--- config.mk ---
export PLATFORM = asap7
export DESIGN_NAME = uart_tx_serializer_flat
export DESIGN_NICKNAME = d
export VERILOG_FILES = /design/src/rtl/uart_pkg.sv /design/src/rtl/uart_tx_serializer_if.sv /design/src/rtl/uart_tx_bit_select.sv /design/src/rtl/uart_tx_serializer.sv /design/src/flat_wrapper.sv
export SDC_FILE = /design/constraint.sdc
export NUM_CORES = 1
export LEC_CHECK = 0
export BUFFER_PORTS_ARGS = -buffer_cell BUFx2_ASAP7_75t_R
export CAP_MARGIN = 30
export CORE_MARGIN = 2
export CORE_UTILIZATION = 61
export CORNER = WC
export DETAILED_ROUTE_END_ITERATION = 10
export PLACE_DENSITY_LB_ADDON = 0.25
export SYNTH_ARGS = -nofsm -noshare
export SYNTH_HDL_FRONTEND = slang
export SYNTH_SLANG_ARGS = --single-unit
--- constraint.sdc ---
# times in ps, capacitances in fF
create_clock -name i_clk -period 1350 [get_ports i_clk]
set_input_delay 337.5 -clock i_clk [delete_from_list [all_inputs] [get_ports i_clk]]
set_output_delay 337.5 -clock i_clk [all_outputs]
set_load 1 [all_outputs]
--- src/rtl/uart_pkg.sv ---
// Shared types and limits for the UART transmit path: FSM state encoding,
// legal parameter ranges and the frame parity helper.
package uart_pkg;

  typedef enum logic [2:0] {
    ST_IDLE   = 3'b000,
    ST_START  = 3'b001,
    ST_DATA   = 3'b010,
    ST_PARITY = 3'b011,
    ST_STOP   = 3'b100
  } state_t;

  localparam int DATA_WIDTH_MIN   = 5;
  localparam int DATA_WIDTH_MAX   = 9;
  localparam int CLKS_PER_BIT_MIN = 2;

  // Zero-extension to the widest legal word leaves the XOR reduction unchanged.
  function automatic logic frame_parity(input logic [DATA_WIDTH_MAX-1:0] data, input logic odd);
    return odd ? ~(^data) : ^data;
  endfunction

endpackage

--- src/rtl/uart_tx_serializer_if.sv ---
// Word handshake, frame configuration and line/status outputs of the UART transmit engine.
// Handshake: a word is accepted on a rising edge where i_data_valid & o_ready; i_data and the
// config bits are sampled only on that edge, and i_data_valid while o_ready=0 has no effect.
interface uart_tx_serializer_if
  import uart_pkg::*;
#(
    parameter int DATA_WIDTH = 8
);
    logic [DATA_WIDTH-1:0] i_data;
    logic                  i_data_valid;
    logic                  o_ready;
    logic                  i_par_en;
    logic                  i_par_odd;
    logic                  i_two_stop;
    logic                  o_serial_data;
    logic                  o_busy;
    logic                  o_done;
    state_t                dbg_state;

    modport master (
        output i_data, i_data_valid, i_par_en, i_par_odd, i_two_stop,
        input  o_ready, o_serial_data, o_busy, o_done, dbg_state
    );

    modport slave (
        input  i_data, i_data_valid, i_par_en, i_par_odd, i_two_stop,
        output o_ready, o_serial_data, o_busy, o_done, dbg_state
    );
endinterface

--- src/rtl/uart_tx_bit_select.sv ---
// Maps the state a frame is about to be in, plus its data and parity bits, to the line level.
module uart_tx_bit_select
  import uart_pkg::*;
(
    input  state_t state,
    input  logic   data_bit,
    input  logic   parity_bit,
    output logic   line
);
    always_comb begin
        line = 1'b1;
        case (state)
            ST_START:  line = 1'b0;
            ST_DATA:   line = data_bit;
            ST_PARITY: line = parity_bit;
            default:   line = 1'b1;
        endcase
    end
endmodule

--- src/rtl/uart_tx_serializer.sv ---
// UART transmit frame engine: start | data LSB-first | optional parity | 1-2 stop bits,
// with a registered idle-high line and zero-gap back-to-back frames.
module uart_tx_serializer
  import uart_pkg::*;
#(
    parameter int DATA_WIDTH   = 8,
    parameter int CLKS_PER_BIT = 16
) (
    input logic                  i_clk,
    input logic                  i_rst,
    uart_tx_serializer_if.slave  bus
);
    localparam int PW = $clog2(CLKS_PER_BIT);
    localparam int BW = $clog2(DATA_WIDTH);
    localparam logic [PW-1:0] PRE_LAST = PW'(CLKS_PER_BIT - 1);
    localparam logic [BW-1:0] BIT_LAST = BW'(DATA_WIDTH - 1);

    if (DATA_WIDTH < DATA_WIDTH_MIN || DATA_WIDTH > DATA_WIDTH_MAX ||
        CLKS_PER_BIT < CLKS_PER_BIT_MIN) begin : g_bad_params
        $error("uart_tx_serializer: DATA_WIDTH or CLKS_PER_BIT out of range");
    end

    state_t                state, state_nxt;
    logic [PW-1:0]         prescaler;
    logic [BW-1:0]         bit_cnt;
    logic                  stop_cnt;
    logic [DATA_WIDTH-1:0] shift;
    logic                  par_en_q, two_stop_q, parity_q;
    logic                  serial_q;
    logic                  tick, last_bit, last_stop, done, ready, accept;
    logic                  data_bit_nxt, line_nxt;

    always_comb begin
        tick      = (prescaler == PRE_LAST);
        last_bit  = (bit_cnt == BIT_LAST);
        last_stop = (stop_cnt == two_stop_q);
        done      = (state == ST_STOP) && tick && last_stop;
        ready     = (state == ST_IDLE) || done;
        accept    = bus.i_data_valid && ready;

        state_nxt = state;
        case (state)
            ST_IDLE:   if (accept) state_nxt = ST_START;
            ST_START:  if (tick) state_nxt = ST_DATA;
            ST_DATA:   if (tick && last_bit) state_nxt = par_en_q ? ST_PARITY : ST_STOP;
            ST_PARITY: if (tick) state_nxt = ST_STOP;
            ST_STOP:   if (done) state_nxt = accept ? ST_START : ST_IDLE;
            default:   state_nxt = ST_IDLE;
        endcase

        // The line is loaded with the level of the bit period that starts next cycle,
        // so on a data-bit boundary the bit after the current one is already at shift[1].
        data_bit_nxt = (state == ST_DATA && tick) ? shift[1] : shift[0];
    end

    uart_tx_bit_select u_bit_select (
        .state      (state_nxt),
        .data_bit   (data_bit_nxt),
        .parity_bit (parity_q),
        .line       (line_nxt)
    );

    always_ff @(posedge i_clk or posedge i_rst) begin
        if (i_rst) begin
            state      <= ST_IDLE;
            prescaler  <= '0;
            bit_cnt    <= '0;
            stop_cnt   <= 1'b0;
            shift      <= '0;
            par_en_q   <= 1'b0;
            two_stop_q <= 1'b0;
            parity_q   <= 1'b0;
            serial_q   <= 1'b1;
        end else begin
            state     <= state_nxt;
            serial_q  <= line_nxt;
            prescaler <= (state == ST_IDLE || tick) ? '0 : prescaler + PW'(1);

            if (state == ST_DATA) begin
                if (tick) bit_cnt <= last_bit ? '0 : bit_cnt + BW'(1);
            end else begin
                bit_cnt <= '0;
            end

            if (state == ST_STOP) begin
                if (tick) stop_cnt <= ~last_stop;
            end else begin
                stop_cnt <= 1'b0;
            end

            if (accept) begin
                shift      <= bus.i_data;
                par_en_q   <= bus.i_par_en;
                two_stop_q <= bus.i_two_stop;
                parity_q   <= frame_parity(DATA_WIDTH_MAX'(bus.i_data), bus.i_par_odd);
            end else if (state == ST_DATA && tick) begin
                shift <= shift >> 1;
            end
        end
    end

    assign bus.o_serial_data = serial_q;
    assign bus.o_ready       = ready;
    assign bus.o_busy        = (state != ST_IDLE);
    assign bus.o_done        = done;
    assign bus.dbg_state     = state;
endmodule

--- src/flat_wrapper.sv ---
// flat-port wrapper written by rule: the top's interface ports become plain ports
module uart_tx_serializer_flat import uart_pkg::*;
#(
    parameter int DATA_WIDTH   = 8,
    parameter int CLKS_PER_BIT = 16
)
  (i_clk, i_rst, bus_i_data, bus_i_data_valid, bus_i_par_en, bus_i_par_odd, bus_i_two_stop, bus_o_ready, bus_o_serial_data, bus_o_busy, bus_o_done, bus_dbg_state);
  uart_tx_serializer_if #(.DATA_WIDTH(DATA_WIDTH)) bus_i ();
  input logic i_clk;
  input logic i_rst;
  input wire logic [$bits(bus_i.i_data)-1:0] bus_i_data;
  input wire logic [$bits(bus_i.i_data_valid)-1:0] bus_i_data_valid;
  input wire logic [$bits(bus_i.i_par_en)-1:0] bus_i_par_en;
  input wire logic [$bits(bus_i.i_par_odd)-1:0] bus_i_par_odd;
  input wire logic [$bits(bus_i.i_two_stop)-1:0] bus_i_two_stop;
  output wire logic [$bits(bus_i.o_ready)-1:0] bus_o_ready;
  output wire logic [$bits(bus_i.o_serial_data)-1:0] bus_o_serial_data;
  output wire logic [$bits(bus_i.o_busy)-1:0] bus_o_busy;
  output wire logic [$bits(bus_i.o_done)-1:0] bus_o_done;
  output wire logic [$bits(bus_i.dbg_state)-1:0] bus_dbg_state;
  assign bus_i.i_data = bus_i_data;
  assign bus_i.i_data_valid = bus_i_data_valid;
  assign bus_i.i_par_en = bus_i_par_en;
  assign bus_i.i_par_odd = bus_i_par_odd;
  assign bus_i.i_two_stop = bus_i_two_stop;
  assign bus_o_ready = bus_i.o_ready;
  assign bus_o_serial_data = bus_i.o_serial_data;
  assign bus_o_busy = bus_i.o_busy;
  assign bus_o_done = bus_i.o_done;
  assign bus_dbg_state = bus_i.dbg_state;
  uart_tx_serializer #(.DATA_WIDTH(DATA_WIDTH), .CLKS_PER_BIT(CLKS_PER_BIT)) u_core (.i_clk(i_clk), .i_rst(i_rst), .bus(bus_i));
endmodule
Yosys cells after proc, flatten, opt, wreduce, memory -nomap -nowiden

Cells that the tools add are included.
Widths: inputs -> output; s select.

Logic and storage cells: 55
Output and inout port bits: 7
Input bits: 14
Register bits: 23

Eq/ne operators: 12
Mux-type cells: 19
Reduce and logical (&&, ||, !) cells: 11
$add $sub $neg: 2
Bitwise operators: 2

Operators by type and width:

| cell                | count |
|---|---|
| $mux 3              | 9 |
| $mux 8              | 2 |
| $pmux 3 s5          | 1 |
| $eq 3x2->1 const B  | 4 |
| $reduce_xor 9->1    | 1 |
| $eq 3x1->1 const B  | 2 |
| $eq 3x3->1 const B  | 2 |
| $logic_and 1x1->1   | 5 |
| $mux 1              | 5 |
| $add 4x1->4 const B | 1 |
| $eq 4x4->1 const B  | 1 |
| $mux 4              | 1 |
| $ne 2x1->1 const B  | 2 |
| $add 3x1->3 const B | 1 |
| $logic_not 3->1     | 1 |
| $pmux 1 s3          | 1 |
| $reduce_bool 3->1   | 1 |
| $logic_or 1x1->1    | 2 |
| $not 1->1           | 2 |
| $reduce_bool 2->1   | 1 |
| $eq 1x1->1          | 1 |

Logic depth before layout (Yosys ltp)

Gate-level depths: netlist of the first run.

Depth after elaboration: 10
Gate-level depth with buffers: 8
Gate-level depth less buffers: 5

Hierarchy

From an unflattened synthesis of the first run, not the netlist that was laid out.

Cell total of the unflattened synthesis: 130
Area, all modules: 18.925 µm²

Modules (own cells, without submodules):

| module             | area each (µm²) | cells an instance | sequential area each (µm²) | times used |
|---|---|---|---|---|
| uart_tx_serializer | 18.560          | 125               | 8.719                      | 1 |
| uart_tx_bit_select | 0.364           | 5                 | 0.000                      | 1 |

Least setup slack after synthesis of the first run

Ideal clock, no wire load.

Path type: register -> output
Start point: register u_core.prescaler[0]
End point: output bus_o_ready
Required time: 1,012.5 ps
Arrival time: 281.9 ps
Stages on the path, launching flop included: 5
Slack: 730.6 ps
Cell sequence: DFFASRHQNx1 > OR4x1 > NOR2x1 > AND2x2 > AO21x1

Longest elaborated chain between the ends: 4

RTL lines:

| element                        | line                     | text |
|---|---|---|
| start, declared                | uart_tx_serializer.sv:24 | `logic [PW-1:0] prescaler;` |
| start signal, assigned         | uart_tx_serializer.sv:77 | `prescaler <= (state == ST_IDLE \|\| tick) ? '0 : prescaler + PW'(1);` |
| $eq 4x4->1                     | uart_tx_serializer.sv:34 | `tick = (prescaler == PRE_LAST);` |
| $logic_and 1x1->1 (2 in a row) | uart_tx_serializer.sv:37 | `done = (state == ST_STOP) && tick && last_stop;` |
| named net bus_o_done           | flat_wrapper.sv:19       | `output wire logic [$bits(bus_i.o_done)-1:0] bus_o_done;` |
| $logic_or 1x1->1               | uart_tx_serializer.sv:38 | `ready = (state == ST_IDLE) \|\| done;` |
| end, declared                  | flat_wrapper.sv:16       | `output wire logic [$bits(bus_i.o_ready)-1:0] bus_o_ready;` |

The timed path passes the listed nets, and every way through them passes these cells.

Final worst setup path of the first run

Start point: register u_core.prescaler[0]
End point: output bus_o_ready

Longest elaborated chain between the ends: 4

RTL lines:

| element                        | line |
|---|---|
| $eq 4x4->1                     | uart_tx_serializer.sv:34 |
| $logic_and 1x1->1 (2 in a row) | uart_tx_serializer.sv:37 |
| $logic_or 1x1->1               | uart_tx_serializer.sv:38 |

Every way passes these cells.

==> results.sh, run 1 <==
export IMPL_status="complete, no violations"
export IMPL_syn_cell_area_sq_um=19.3
export IMPL_grt_overflow=0
export IMPL_min_path_type="reg -> reg"
export IMPL_clock_power_share=0.415
export IMPL_fin_crit_sh=0.612
export IMPL_ys_ff_latch=23
export IMPL_synth_top_flop_cell="DFFASRHQNx1"
export IMPL_drive_above_1_share=0.373
export IMPL_syn_area_per_cell_sq_um=0.150
export IMPL_h_tree_depth=1
export IMPL_drt_iter0_markers=24
export IMPL_ys_seq_area_frac=0.451
export IMPL_min_period_ps=826
export IMPL_ys_async_sr_fraction=1.00
export IMPL_synth_warnings=1
export IMPL_p_switching_w=0.00000601
export IMPL_die_area_sq_um=92.7
export IMPL_max_freq_mhz=1210
export IMPL_die_h_um=9.63
export IMPL_drtAntennaViolNets=0
export IMPL_cp_max_fo=12
export IMPL_worst_slew_pin_slew_ps=198
export IMPL_cts_hold_fix_buffers=0
export IMPL_core_sq_um=30.0
export IMPL_postCtsSetupBuffers=0
export IMPL_dr_pass1_iters=2
export IMPL_port_buffers=20
export IMPL_route_m4_wl_um=35
export IMPL_initial_utilization=0.644
export IMPL_finalMaxSlewViolations=0
export IMPL_cts_tree="built"
export IMPL_cap_violations=0
export IMPL_cts_buffers=3
export IMPL_grt_use_total=0.0436
export IMPL_dr_total_vias=1272
export IMPL_setup_tns_ps=0
export IMPL_gp_congestion=0.494
export IMPL_row_count=20
export IMPL_num_io_pins=21
export IMPL_route_layer_m2_wl_um=98
export IMPL_final_util=0.759
export IMPL_wl_m3_um=162
export IMPL_syn_to_final_growth_pct=17.9
export IMPL_reg2reg_from="u_core.prescaler[0]"
export IMPL_avgViaCountPerCell=6.09
export IMPL_power_density_nw_per_um2=946
export IMPL_p_int_w=0.0000153
export IMPL_critical_path_required_ps=1013
export IMPL_clockBufferDepth=2
export IMPL_fin_skew_ps=6.84
export IMPL_start_kind="flip-flop"
export IMPL_ys_types=26
export IMPL_clk_pin_slew_ps=60
export IMPL_dieWidth_um=9.63
export IMPL_seqPwrFrac=0.437
export IMPL_grt_max_degree=24
export IMPL_setup_ws_ps=524
export IMPL_routed_wl_um=319
export IMPL_p_leak_nw=263
export IMPL_cp_startpoint="u_core.prescaler[0]"
export IMPL_combPwrFrac=0.148
export IMPL_drc_errors=0
export IMPL_setup_viol=0
export IMPL_max_slew_margin=0.380
export IMPL_cts_sinks=23
export IMPL_ir_drop_v=0.000616
export IMPL_cts_resized=0
export IMPL_fillCellCount=169
export IMPL_clkLatencyLatePin_ps=72
export IMPL_end_kind="output port"
export IMPL_p_sw_frac=0.279
export IMPL_worst_setup_path_type="reg -> out"
export IMPL_place_ws_ps=618
export IMPL_rsz0062_at_grt="false"
export IMPL_grt_pass1_wl_um=514
export IMPL_syn_inst=129
export IMPL_place_detailed_hpwl_um=260
export IMPL_wl_per_cell_um=1.53
export IMPL_grt_pass1_vias=1144
export IMPL_diodes=0
export IMPL_report_final_hold_viol_count=0
export IMPL_cts_root_buf="BUFx2"
export IMPL_worstPathArrival_ps=488
export IMPL_hold_path_startpoint="u_core.prescaler[3]"
export IMPL_final_nets=184
through the flow:
stage               hold WS [ps]  cell area (sq um)  total power, W  instances
floorplan                   99.5               20.3       0.0000121        151
global placement             105               22.4       0.0000129        205
detailed placement           107               22.4       0.0000129        205
CTS                          105               22.8       0.0000216        209
global route                 109               22.8       0.0000222        209
finish                       105               22.8       0.0000216        209
logic make-up after synthesis:
family,Yosys count,share of synthesized area
and+or+nand+nor,42,0.213
AOI/OAI and AO/OA,30,0.169
DFF,23,0.451
buffers and inverters,21,0.0649
xor gates and xnor gates,12,0.0995
other,1,0.00226
path summary, 6_finish.rpt:
path / end / depth (start not counted) / slack (ps)
worst max register to register: u_core.bus.o_serial_data / 5 / 780
worst min-delay path: u_core.prescaler[3] / 2 / 105
worst min register to register: u_core.prescaler[3] / 2 / 105
worst max-delay path: bus_o_ready / 5 / 524
max in group asynchronous: u_core.bus.o_serial_data / 3 / 958
min in group asynchronous: u_core.shift[4] / 3 / 313
layout make-up:
| cell class | count | area, sq um | area share |
|---|---|---|---|
| Inverter | 14 | 0.627 | 0.0275 |
| Sequential cell | 23 | 8.72 | 0.383 |
| Multi-Input combinational cell | 84 | 9.32 | 0.409 |
| Clock buffer | 4 | 0.423 | 0.0186 |
| Tap cell | 40 | 1.17 | 0.0512 |
| Tie cell | 23 | 1.01 | 0.0441 |
| Timing Repair Buffer | 21 | 1.53 | 0.0672 |
Yosys cell counts (2+ instances only):
cell | count | share of area
DFFASRHQNx1 | 23 | 0.45
INVx1 | 13 | 0.029
AND2x2 | 10 | 0.045
AO21x1 | 10 | 0.045
NAND2x1 | 10 | 0.045
AND3x1 | 7 | 0.032
OA211x2 | 7 | 0.042
OR3x1 | 6 | 0.027
XNOR2x2 | 6 | 0.050
XOR2x2 | 6 | 0.050
OA21x2 | 5 | 0.026
OAI21x1 | 5 | 0.030
BUFx2 | 3 | 0.011
BUFx3 | 3 | 0.014
NOR2x1 | 2 | 0.0090
NOR3x1 | 2 | 0.017
OR4x1 | 2 | 0.011
power groups by stage:
stage	clock [W]	sequential (W)	combinational, W
after global routing	0.00000946	0.00000941	0.00000333
final	0.00000895	0.00000941	0.00000320
after floorplan	0	0.00000974	0.00000240
after detailed placement	0	0.00000974	0.00000319
after CTS	0.00000903	0.00000941	0.00000320
after global placement	0	0.00000974	0.00000315
sequential cells by signal, indices dropped and copies added (netlist names):
| name | cells |
|---|---|
| u_core.shift | 8 |
| u_core.prescaler | 4 |
| u_core.bit_cnt | 3 |
| u_core.bus.dbg_state | 3 |
| u_core.bus.o_serial_data | 1 |
| u_core.par_en_q | 1 |
| u_core.parity_q | 1 |
| u_core.stop_cnt | 1 |
| u_core.two_stop_q | 1 |
critical path: stages (launching register included):
cell	delay (ps)
DFFASRHQNx1	123
OR4x1	98
NOR2x1	73
AND2x2	52
AO21x1	34
BUFx2	32
per-layer routing:
layer  vias up  part of all wire  global-route usage
M1         482                 -                   -
M2         701              0.31              0.0817
M3          72              0.51              0.0890
M4          17              0.11              0.0174
M5           0             0.069              0.0258
M6           0                 0                   0
M7           -                 0                   0
placed cells by master (no fill, tap or decap), types with 2 or more instances in the layout:
cell type | netlist | final
BUFx2 | 3 | 24
DFFASRHQNx1 | 23 | 23
TIEHIx1 | 1 | 23
INVx1 | 13 | 13
NAND2x1 | 10 | 10
AO21x1 | 10 | 10
AND2x2 | 10 | 10
AND3x1 | 7 | 7
OA211x2 | 7 | 7
XOR2x2 | 6 | 6
OR3x1 | 6 | 6
XNOR2x2 | 6 | 6
OA21x2 | 5 | 5
OAI21x1 | 5 | 5
OR4x1 | 2 | 2
NOR2x1 | 2 | 2
NOR3x1 | 2 | 2
Note: power is estimated with default switching activity, not from simulation.
==> inputs of run 2 (changes only) <==
Settings changed: ABC_AREA set to 1, CORE_UTILIZATION 61 to 58.
Clock period 1350 ps to 815 ps, I/O delays scaled along.
==> run 2 against run 1 <==
Non-clock buffer count is the same. Critical path type unchanged. Core utilization fell by 6.6 points. Die area grew 16%. Combinational power grew to 2.5 times the previous value. Via count grew 16%. Clock skew barely moved. First-iteration DRC count is 4.2% higher. Total power grew 78%. Synthesized area is 22% higher. Sequential power is 100% higher. Final cell count is 24% higher. Register-to-register slack got worse by 450 ps.
==> results.sh, run 2 <==
export IMPL_status="complete, no violations"
export IMPL_fin_skew_ps=6.79
export IMPL_grt_pass1_vias=1432
export IMPL_syn_area_per_cell_sq_um=0.137
export IMPL_grt_pass1_wl_um=656
export IMPL_seqPwrFrac=0.493
export IMPL_seq_area_sq_um=8.72
export IMPL_grt_use_total=0.0455
export IMPL_grt_overflow=0
export IMPL_ys_ff_latch=23
export IMPL_power_density_nw_per_um2=1410
export IMPL_p_int_w=0.0000257
export IMPL_final_common_cell="INVx1"
export IMPL_reg_top3="u_core.shift x8, u_core.prescaler x4"
export IMPL_whs_ps=82.3
export IMPL_max_slew_margin=0.356
export IMPL_setup_ws_ps=202
export IMPL_min_path_type="reg -> reg"
export IMPL_start_kind="flip-flop"
export IMPL_cts_resized=0
export IMPL_num_io_pins=21
export IMPL_min_period_ps=613
export IMPL_cts_buffers=3
export IMPL_dr_pass1_iters=2
export IMPL_initial_utilization=0.601
export IMPL_multiInputGateArea_sq_um=12.8
export IMPL_largest_register="u_core.shift"
export IMPL_synth_most_common_cell="INVx1"
export IMPL_final_cell_mix="26 x INVx1, 25 x BUFx2, 23 x NOR2x1, 23 x DFFASRHQNx1, 23 x TIEHIx1"
export IMPL_p_sw_frac=0.321
export IMPL_gp_congestion=0.511
export IMPL_clkLatencyLatePin_ps=71
export IMPL_final_nets=229
export IMPL_finalMaxSlewViolations=0
export IMPL_dr_total_vias=1477
export IMPL_p_switching_w=0.0000123
export IMPL_port_buffers=20
export IMPL_worst_setup_path_type="reg -> out"
export IMPL_syn_cell_area_sq_um=23.6
export IMPL_synth_warnings=1
export IMPL_diodes=0
export IMPL_clockBufferDepth=2
export IMPL_rsz0062_at_grt="false"
export IMPL_dieWidth_um=10.4
export IMPL_cts_hold_fix_buffers=0
export IMPL_critical_path_required_ps=611
export IMPL_rrSetupSlack_ps=335
export IMPL_instances_no_fill=260
export IMPL_syn_to_final_growth_pct=15.1
export IMPL_place_ws_ps=290
export IMPL_avgViaCountPerCell=5.68
export IMPL_cts_sinks=23
export IMPL_synth_top_area_frac=0.370
export IMPL_synth_area_top_cells="DFFASRHQNx1 37%, NOR2x1 8.5%, NAND2x1 7.4%"
export IMPL_cts_tree="built"
export IMPL_power_total_w=0.0000383
export IMPL_ys_seq_area_frac=0.370
export IMPL_routed_wl_um=374
export IMPL_drt_iter0_markers=25
export IMPL_core_sq_um=39.2
export IMPL_row_count=23
export IMPL_drc_errors=0
export IMPL_place_detailed_hpwl_um=324
export IMPL_largest_reg_flops=8
export IMPL_grt_max_degree=15
export IMPL_syn_inst=172
export IMPL_worst_slew_pin_slew_ps=206
export IMPL_cp_max_fo=7
export IMPL_die_area_sq_um=108
export IMPL_yosysTopAreaCell="DFFASRHQNx1"
export IMPL_place_inst=256
export IMPL_die_h_um=10.4
export IMPL_drive_above_1_share=0.294
export IMPL_worstPathArrival_ps=410
export IMPL_ys_types=28
export IMPL_h_tree_depth=1
export IMPL_setup_tns_ps=0
export IMPL_combPwrFrac=0.209
export IMPL_drtAntennaViolNets=0
export IMPL_ir_drop_v=0.000607
export IMPL_setup_viol=0
export IMPL_postCtsSetupBuffers=0
export IMPL_report_final_hold_viol_count=0
export IMPL_ys_top_cells_by_count="26 x INVx1, 23 x DFFASRHQNx1, 23 x NOR2x1"
export IMPL_fin_crit_sh=0.753
export IMPL_end_kind="output port"
export IMPL_fillCellCount=201
export IMPL_clk_pin_slew_ps=56
export IMPL_clock_power_share=0.298
export IMPL_wl_per_cell_um=1.44
export IMPL_ys_async_sr_fraction=1.00
export IMPL_synth_top_flop_cell="DFFASRHQNx1"
export IMPL_cts_root_buf="BUFx2"
export IMPL_p_leak_nw=282
export IMPL_cap_violations=0
export IMPL_max_freq_mhz=1630
-- run 2: changes by cell type in the layout (fill, tap and decap cells not counted), moves of 6 or more --
cell | before | now
AO21x1 | 10 | 2
OAI22x1 | 1 | 7
NOR2x1 | 2 | 23
INVx1 | 13 | 26
OA211x2 | 7 | 0
NAND2x1 | 10 | 20
NAND2x2 | 0 | 7
OR3x1 | 6 | 0
-- run 2: through the flow --
| stage | utilization | cell area [sq um] |
|---|---|---|
| 2_1_floorplan | - | 24.6 |
| 3_3_place_gp | 0.685 | 26.9 |
| 3_5_place_dp | 0.685 | 26.9 |
| 4_1_cts | 0.692 | 27.2 |
| 5_1_grt | 0.692 | 27.2 |
| 6_report | 0.692 | 27.2 |
-- run 2: worst paths after layout --
kind | start | end | cells after the start
max | u_core.prescaler[2] | bus_o_ready | 6
min | u_core.shift[1] | u_core.shift[1] | 1
max reg2reg | u_core.bus.dbg_state[1] | u_core.shift[1] | 5
min reg2reg | u_core.shift[1] | u_core.shift[1] | 1
max in group asynchronous | i_rst | u_core.shift[1] | 3
min in group asynchronous | i_rst | u_core.parity_q | 2
-- run 2: power by group through the flow --
stage / clock [W] / sequential, W / combinational [W]
5_1_grt: 0.0000125 / 0.0000189 / 0.00000847
4_1_cts: 0.0000117 / 0.0000189 / 0.00000802
2_1_floorplan: 0 / 0.0000194 / 0.00000636
3_5_place_dp: 0 / 0.0000195 / 0.00000800
6_report: 0.0000114 / 0.0000189 / 0.00000801
3_3_place_gp: 0 / 0.0000195 / 0.00000785
-- run 2: logic make-up after synthesis --
family	after synthesis	synth area share
compound gates	33	0.169
buf+inv	35	0.0841
simple gates	72	0.321
xor+xnor	8	0.0544
other cells	1	0.00185
flops	23	0.370
-- run 2: layout make-up --
cell class,instances,share of cell area
repair buffers,21,0.0564
inverters,30,0.0526
clock buffers,4,0.0107
multi-input cells,113,0.473
well taps,46,0.0494
flip-flops and latches,23,0.321
tie cells,23,0.0370
-- run 2: per-layer routing --
layer  up-vias  track usage  wire [um]
M2         820       0.0956        145
M1         593            -          -
M3          53       0.0910        186
M4          11       0.0188         31
M5           0       0.0160         11
M6           0            0          0
M7           -            0          0
-- run 2: critical path, stage by stage, from the launching register on --
cell	delay, ps
DFFASRHQNx1	124
NOR2x2	39
NAND2x2	49
NOR2x2	34
AOI21x1	35
INVx1	24
BUFx2	34
==> inputs of run 3 (changes only) <==
Clock period 815 ps to 592 ps, I/O delays scaled along.
==> run 3 against run 2 <==
Total power increased by 37%. Core utilization increased by 0.19 points. Via count increased by 0.74%. Sequential power increased by 38%. Critical path depth unchanged. Critical path type unchanged.
==> results.sh, run 3 (synthesis results as in run 2) <==
export IMPL_status="complete, no violations"
export IMPL_critPathBufInv=2
export IMPL_clkLatencyLatePin_ps=71
export IMPL_min_period_ps=561
export IMPL_grt_pass1_wl_um=685
export IMPL_grt_use_total=0.0467
export IMPL_drc_errors=0
export IMPL_clk_pin_slew_ps=58
export IMPL_postCtsSetupBuffers=0
export IMPL_cpLargestDelayFamily="flip-flops"
export IMPL_core_sq_um=39.2
export IMPL_diodes=0
export IMPL_setup_viol=0
export IMPL_reg_top3="u_core.shift x8, u_core.prescaler x4"
export IMPL_place_ws_ps=121
export IMPL_cts_hold_fix_buffers=0
export IMPL_route_layer_m2_wl_um=142
export IMPL_dieWidth_um=10.4
export IMPL_crit_chain="NOR2x2 > NAND2x2 > NOR2x2 > AOI21x1 > INVx1 > BUFx2"
export IMPL_fin_crit_sh=0.948
export IMPL_critPathSlowestCell="DFFASRHQNx1"
export IMPL_critical_path_required_ps=444
export IMPL_initial_utilization=0.601
export IMPL_fin_skew_ps=6.87
export IMPL_cts_sinks=23
export IMPL_port_buffers=20
export IMPL_wl_per_cell_um=1.47
export IMPL_die_area_sq_um=108
export IMPL_gp_congestion=0.504
export IMPL_worstPathArrival_ps=413
export IMPL_grt_pass1_vias=1502
export IMPL_routed_wl_um=384
export IMPL_start_kind="flip-flop"
export IMPL_dr_total_vias=1488
export IMPL_row_count=23
export IMPL_largest_reg_flops=8
export IMPL_h_tree_depth=1
export IMPL_ir_drop_v=0.000921
export IMPL_cap_violations=0
export IMPL_dpl_cell_area_sq_um=26.9
export IMPL_cts_resized=0
export IMPL_grt_max_degree=16
export IMPL_crit_top_cell="NOR2x2"
export IMPL_min_path_type="reg -> reg"
export IMPL_setup_ws_ps=31.1
export IMPL_place_inst=257
export IMPL_wl_m3_um=195
export IMPL_final_util=0.694
export IMPL_drtAntennaViolNets=0
export IMPL_syn_to_final_growth_pct=15.5
export IMPL_setup_tns_ps=0
export IMPL_max_freq_mhz=1780
export IMPL_die_h_um=10.4
export IMPL_num_io_pins=21
export IMPL_p_leak_nw=283
export IMPL_final_cell_mix="26 x INVx1, 26 x BUFx2, 23 x NOR2x1, 23 x DFFASRHQNx1, 23 x TIEHIx1"
export IMPL_max_slew_margin=0.365
export IMPL_rsz0062_at_grt="false"
export IMPL_drt_iter0_markers=29
export IMPL_report_final_hold_viol_count=0
export IMPL_fin_area_sq_um=27.2
export IMPL_grt_overflow=0
export IMPL_instances_no_fill=261
export IMPL_worst_setup_path_type="reg -> out"
export IMPL_clockBufferDepth=2
export IMPL_dr_pass1_iters=2
export IMPL_avgViaCountPerCell=5.70
export IMPL_worst_slew_pin_slew_ps=203
export IMPL_final_nets=230
export IMPL_cp_max_fo=7
export IMPL_critical_path_max_stage_delay_ps=125
export IMPL_cts_tree="built"
export IMPL_route_m4_wl_um=31
export IMPL_largest_register="u_core.shift"
export IMPL_cts_root_buf="BUFx2"
export IMPL_end_kind="output port"
export IMPL_drive_above_1_share=0.298
export IMPL_cts_buffers=3
export IMPL_finalMaxSlewViolations=0
export IMPL_power_density_nw_per_um2=1930
export IMPL_place_detailed_hpwl_um=331
run 3: cell count changes in the layout (fill, tap and decap cells not counted):
cell and delta:
BUFx2 +1
run 3: stage by stage:
| step | power (W) | hold WS (ps) |
|---|---|---|
| after detailed placement | 0.0000377 | 82.7 |
| after global placement | 0.0000375 | 82.3 |
| after global routing | 0.0000546 | 82.1 |
| after CTS | 0.0000529 | 81.0 |
| after floorplan | 0.0000354 | 79.6 |
| final | 0.0000526 | 81.0 |
run 3: area by class of cell:
class	instances	area, sq um
timing repair buffer	22	1.60
tap	46	1.34
fill	220	12.0
sequential	23	8.72
inverter	30	1.43
multi-input combinational	113	12.8
clock buffer	4	0.292
tie	23	1.01
run 3: path summary, 6_finish.rpt:
check                               startpoint                end  slack, ps  depth (start not counted)
hold / removal                 u_core.shift[6]    u_core.shift[6]         81                          1
max in group asynchronous                i_rst    u_core.shift[0]        339                          3
setup reg to reg           u_core.prescaler[2]    u_core.shift[4]        135                          8
setup / recovery           u_core.prescaler[2]        bus_o_ready         31                          6
min in group asynchronous                i_rst  u_core.bit_cnt[1]        116                          2
hold reg to reg                u_core.shift[6]    u_core.shift[6]         81                          1
run 3: metal layers:
layer | track usage | vias to the layer above | part of all wire
M5 | 0.0163 | 0 | 0.036
M4 | 0.0196 | 10 | 0.081
M1 | - | 595 | -
M6 | 0 | 0 | 0
M3 | 0.0952 | 65 | 0.51
M2 | 0.0957 | 818 | 0.37
M7 | 0 | - | 0
run 3: where the power goes:
part / switching, W / internal, W / leakage (nW)
Clock: 0.0000103 / 0.00000537 / 3.77
Combinational: 0.00000616 / 0.00000459 / 227
Sequential: 0.000000473 / 0.0000255 / 52.9
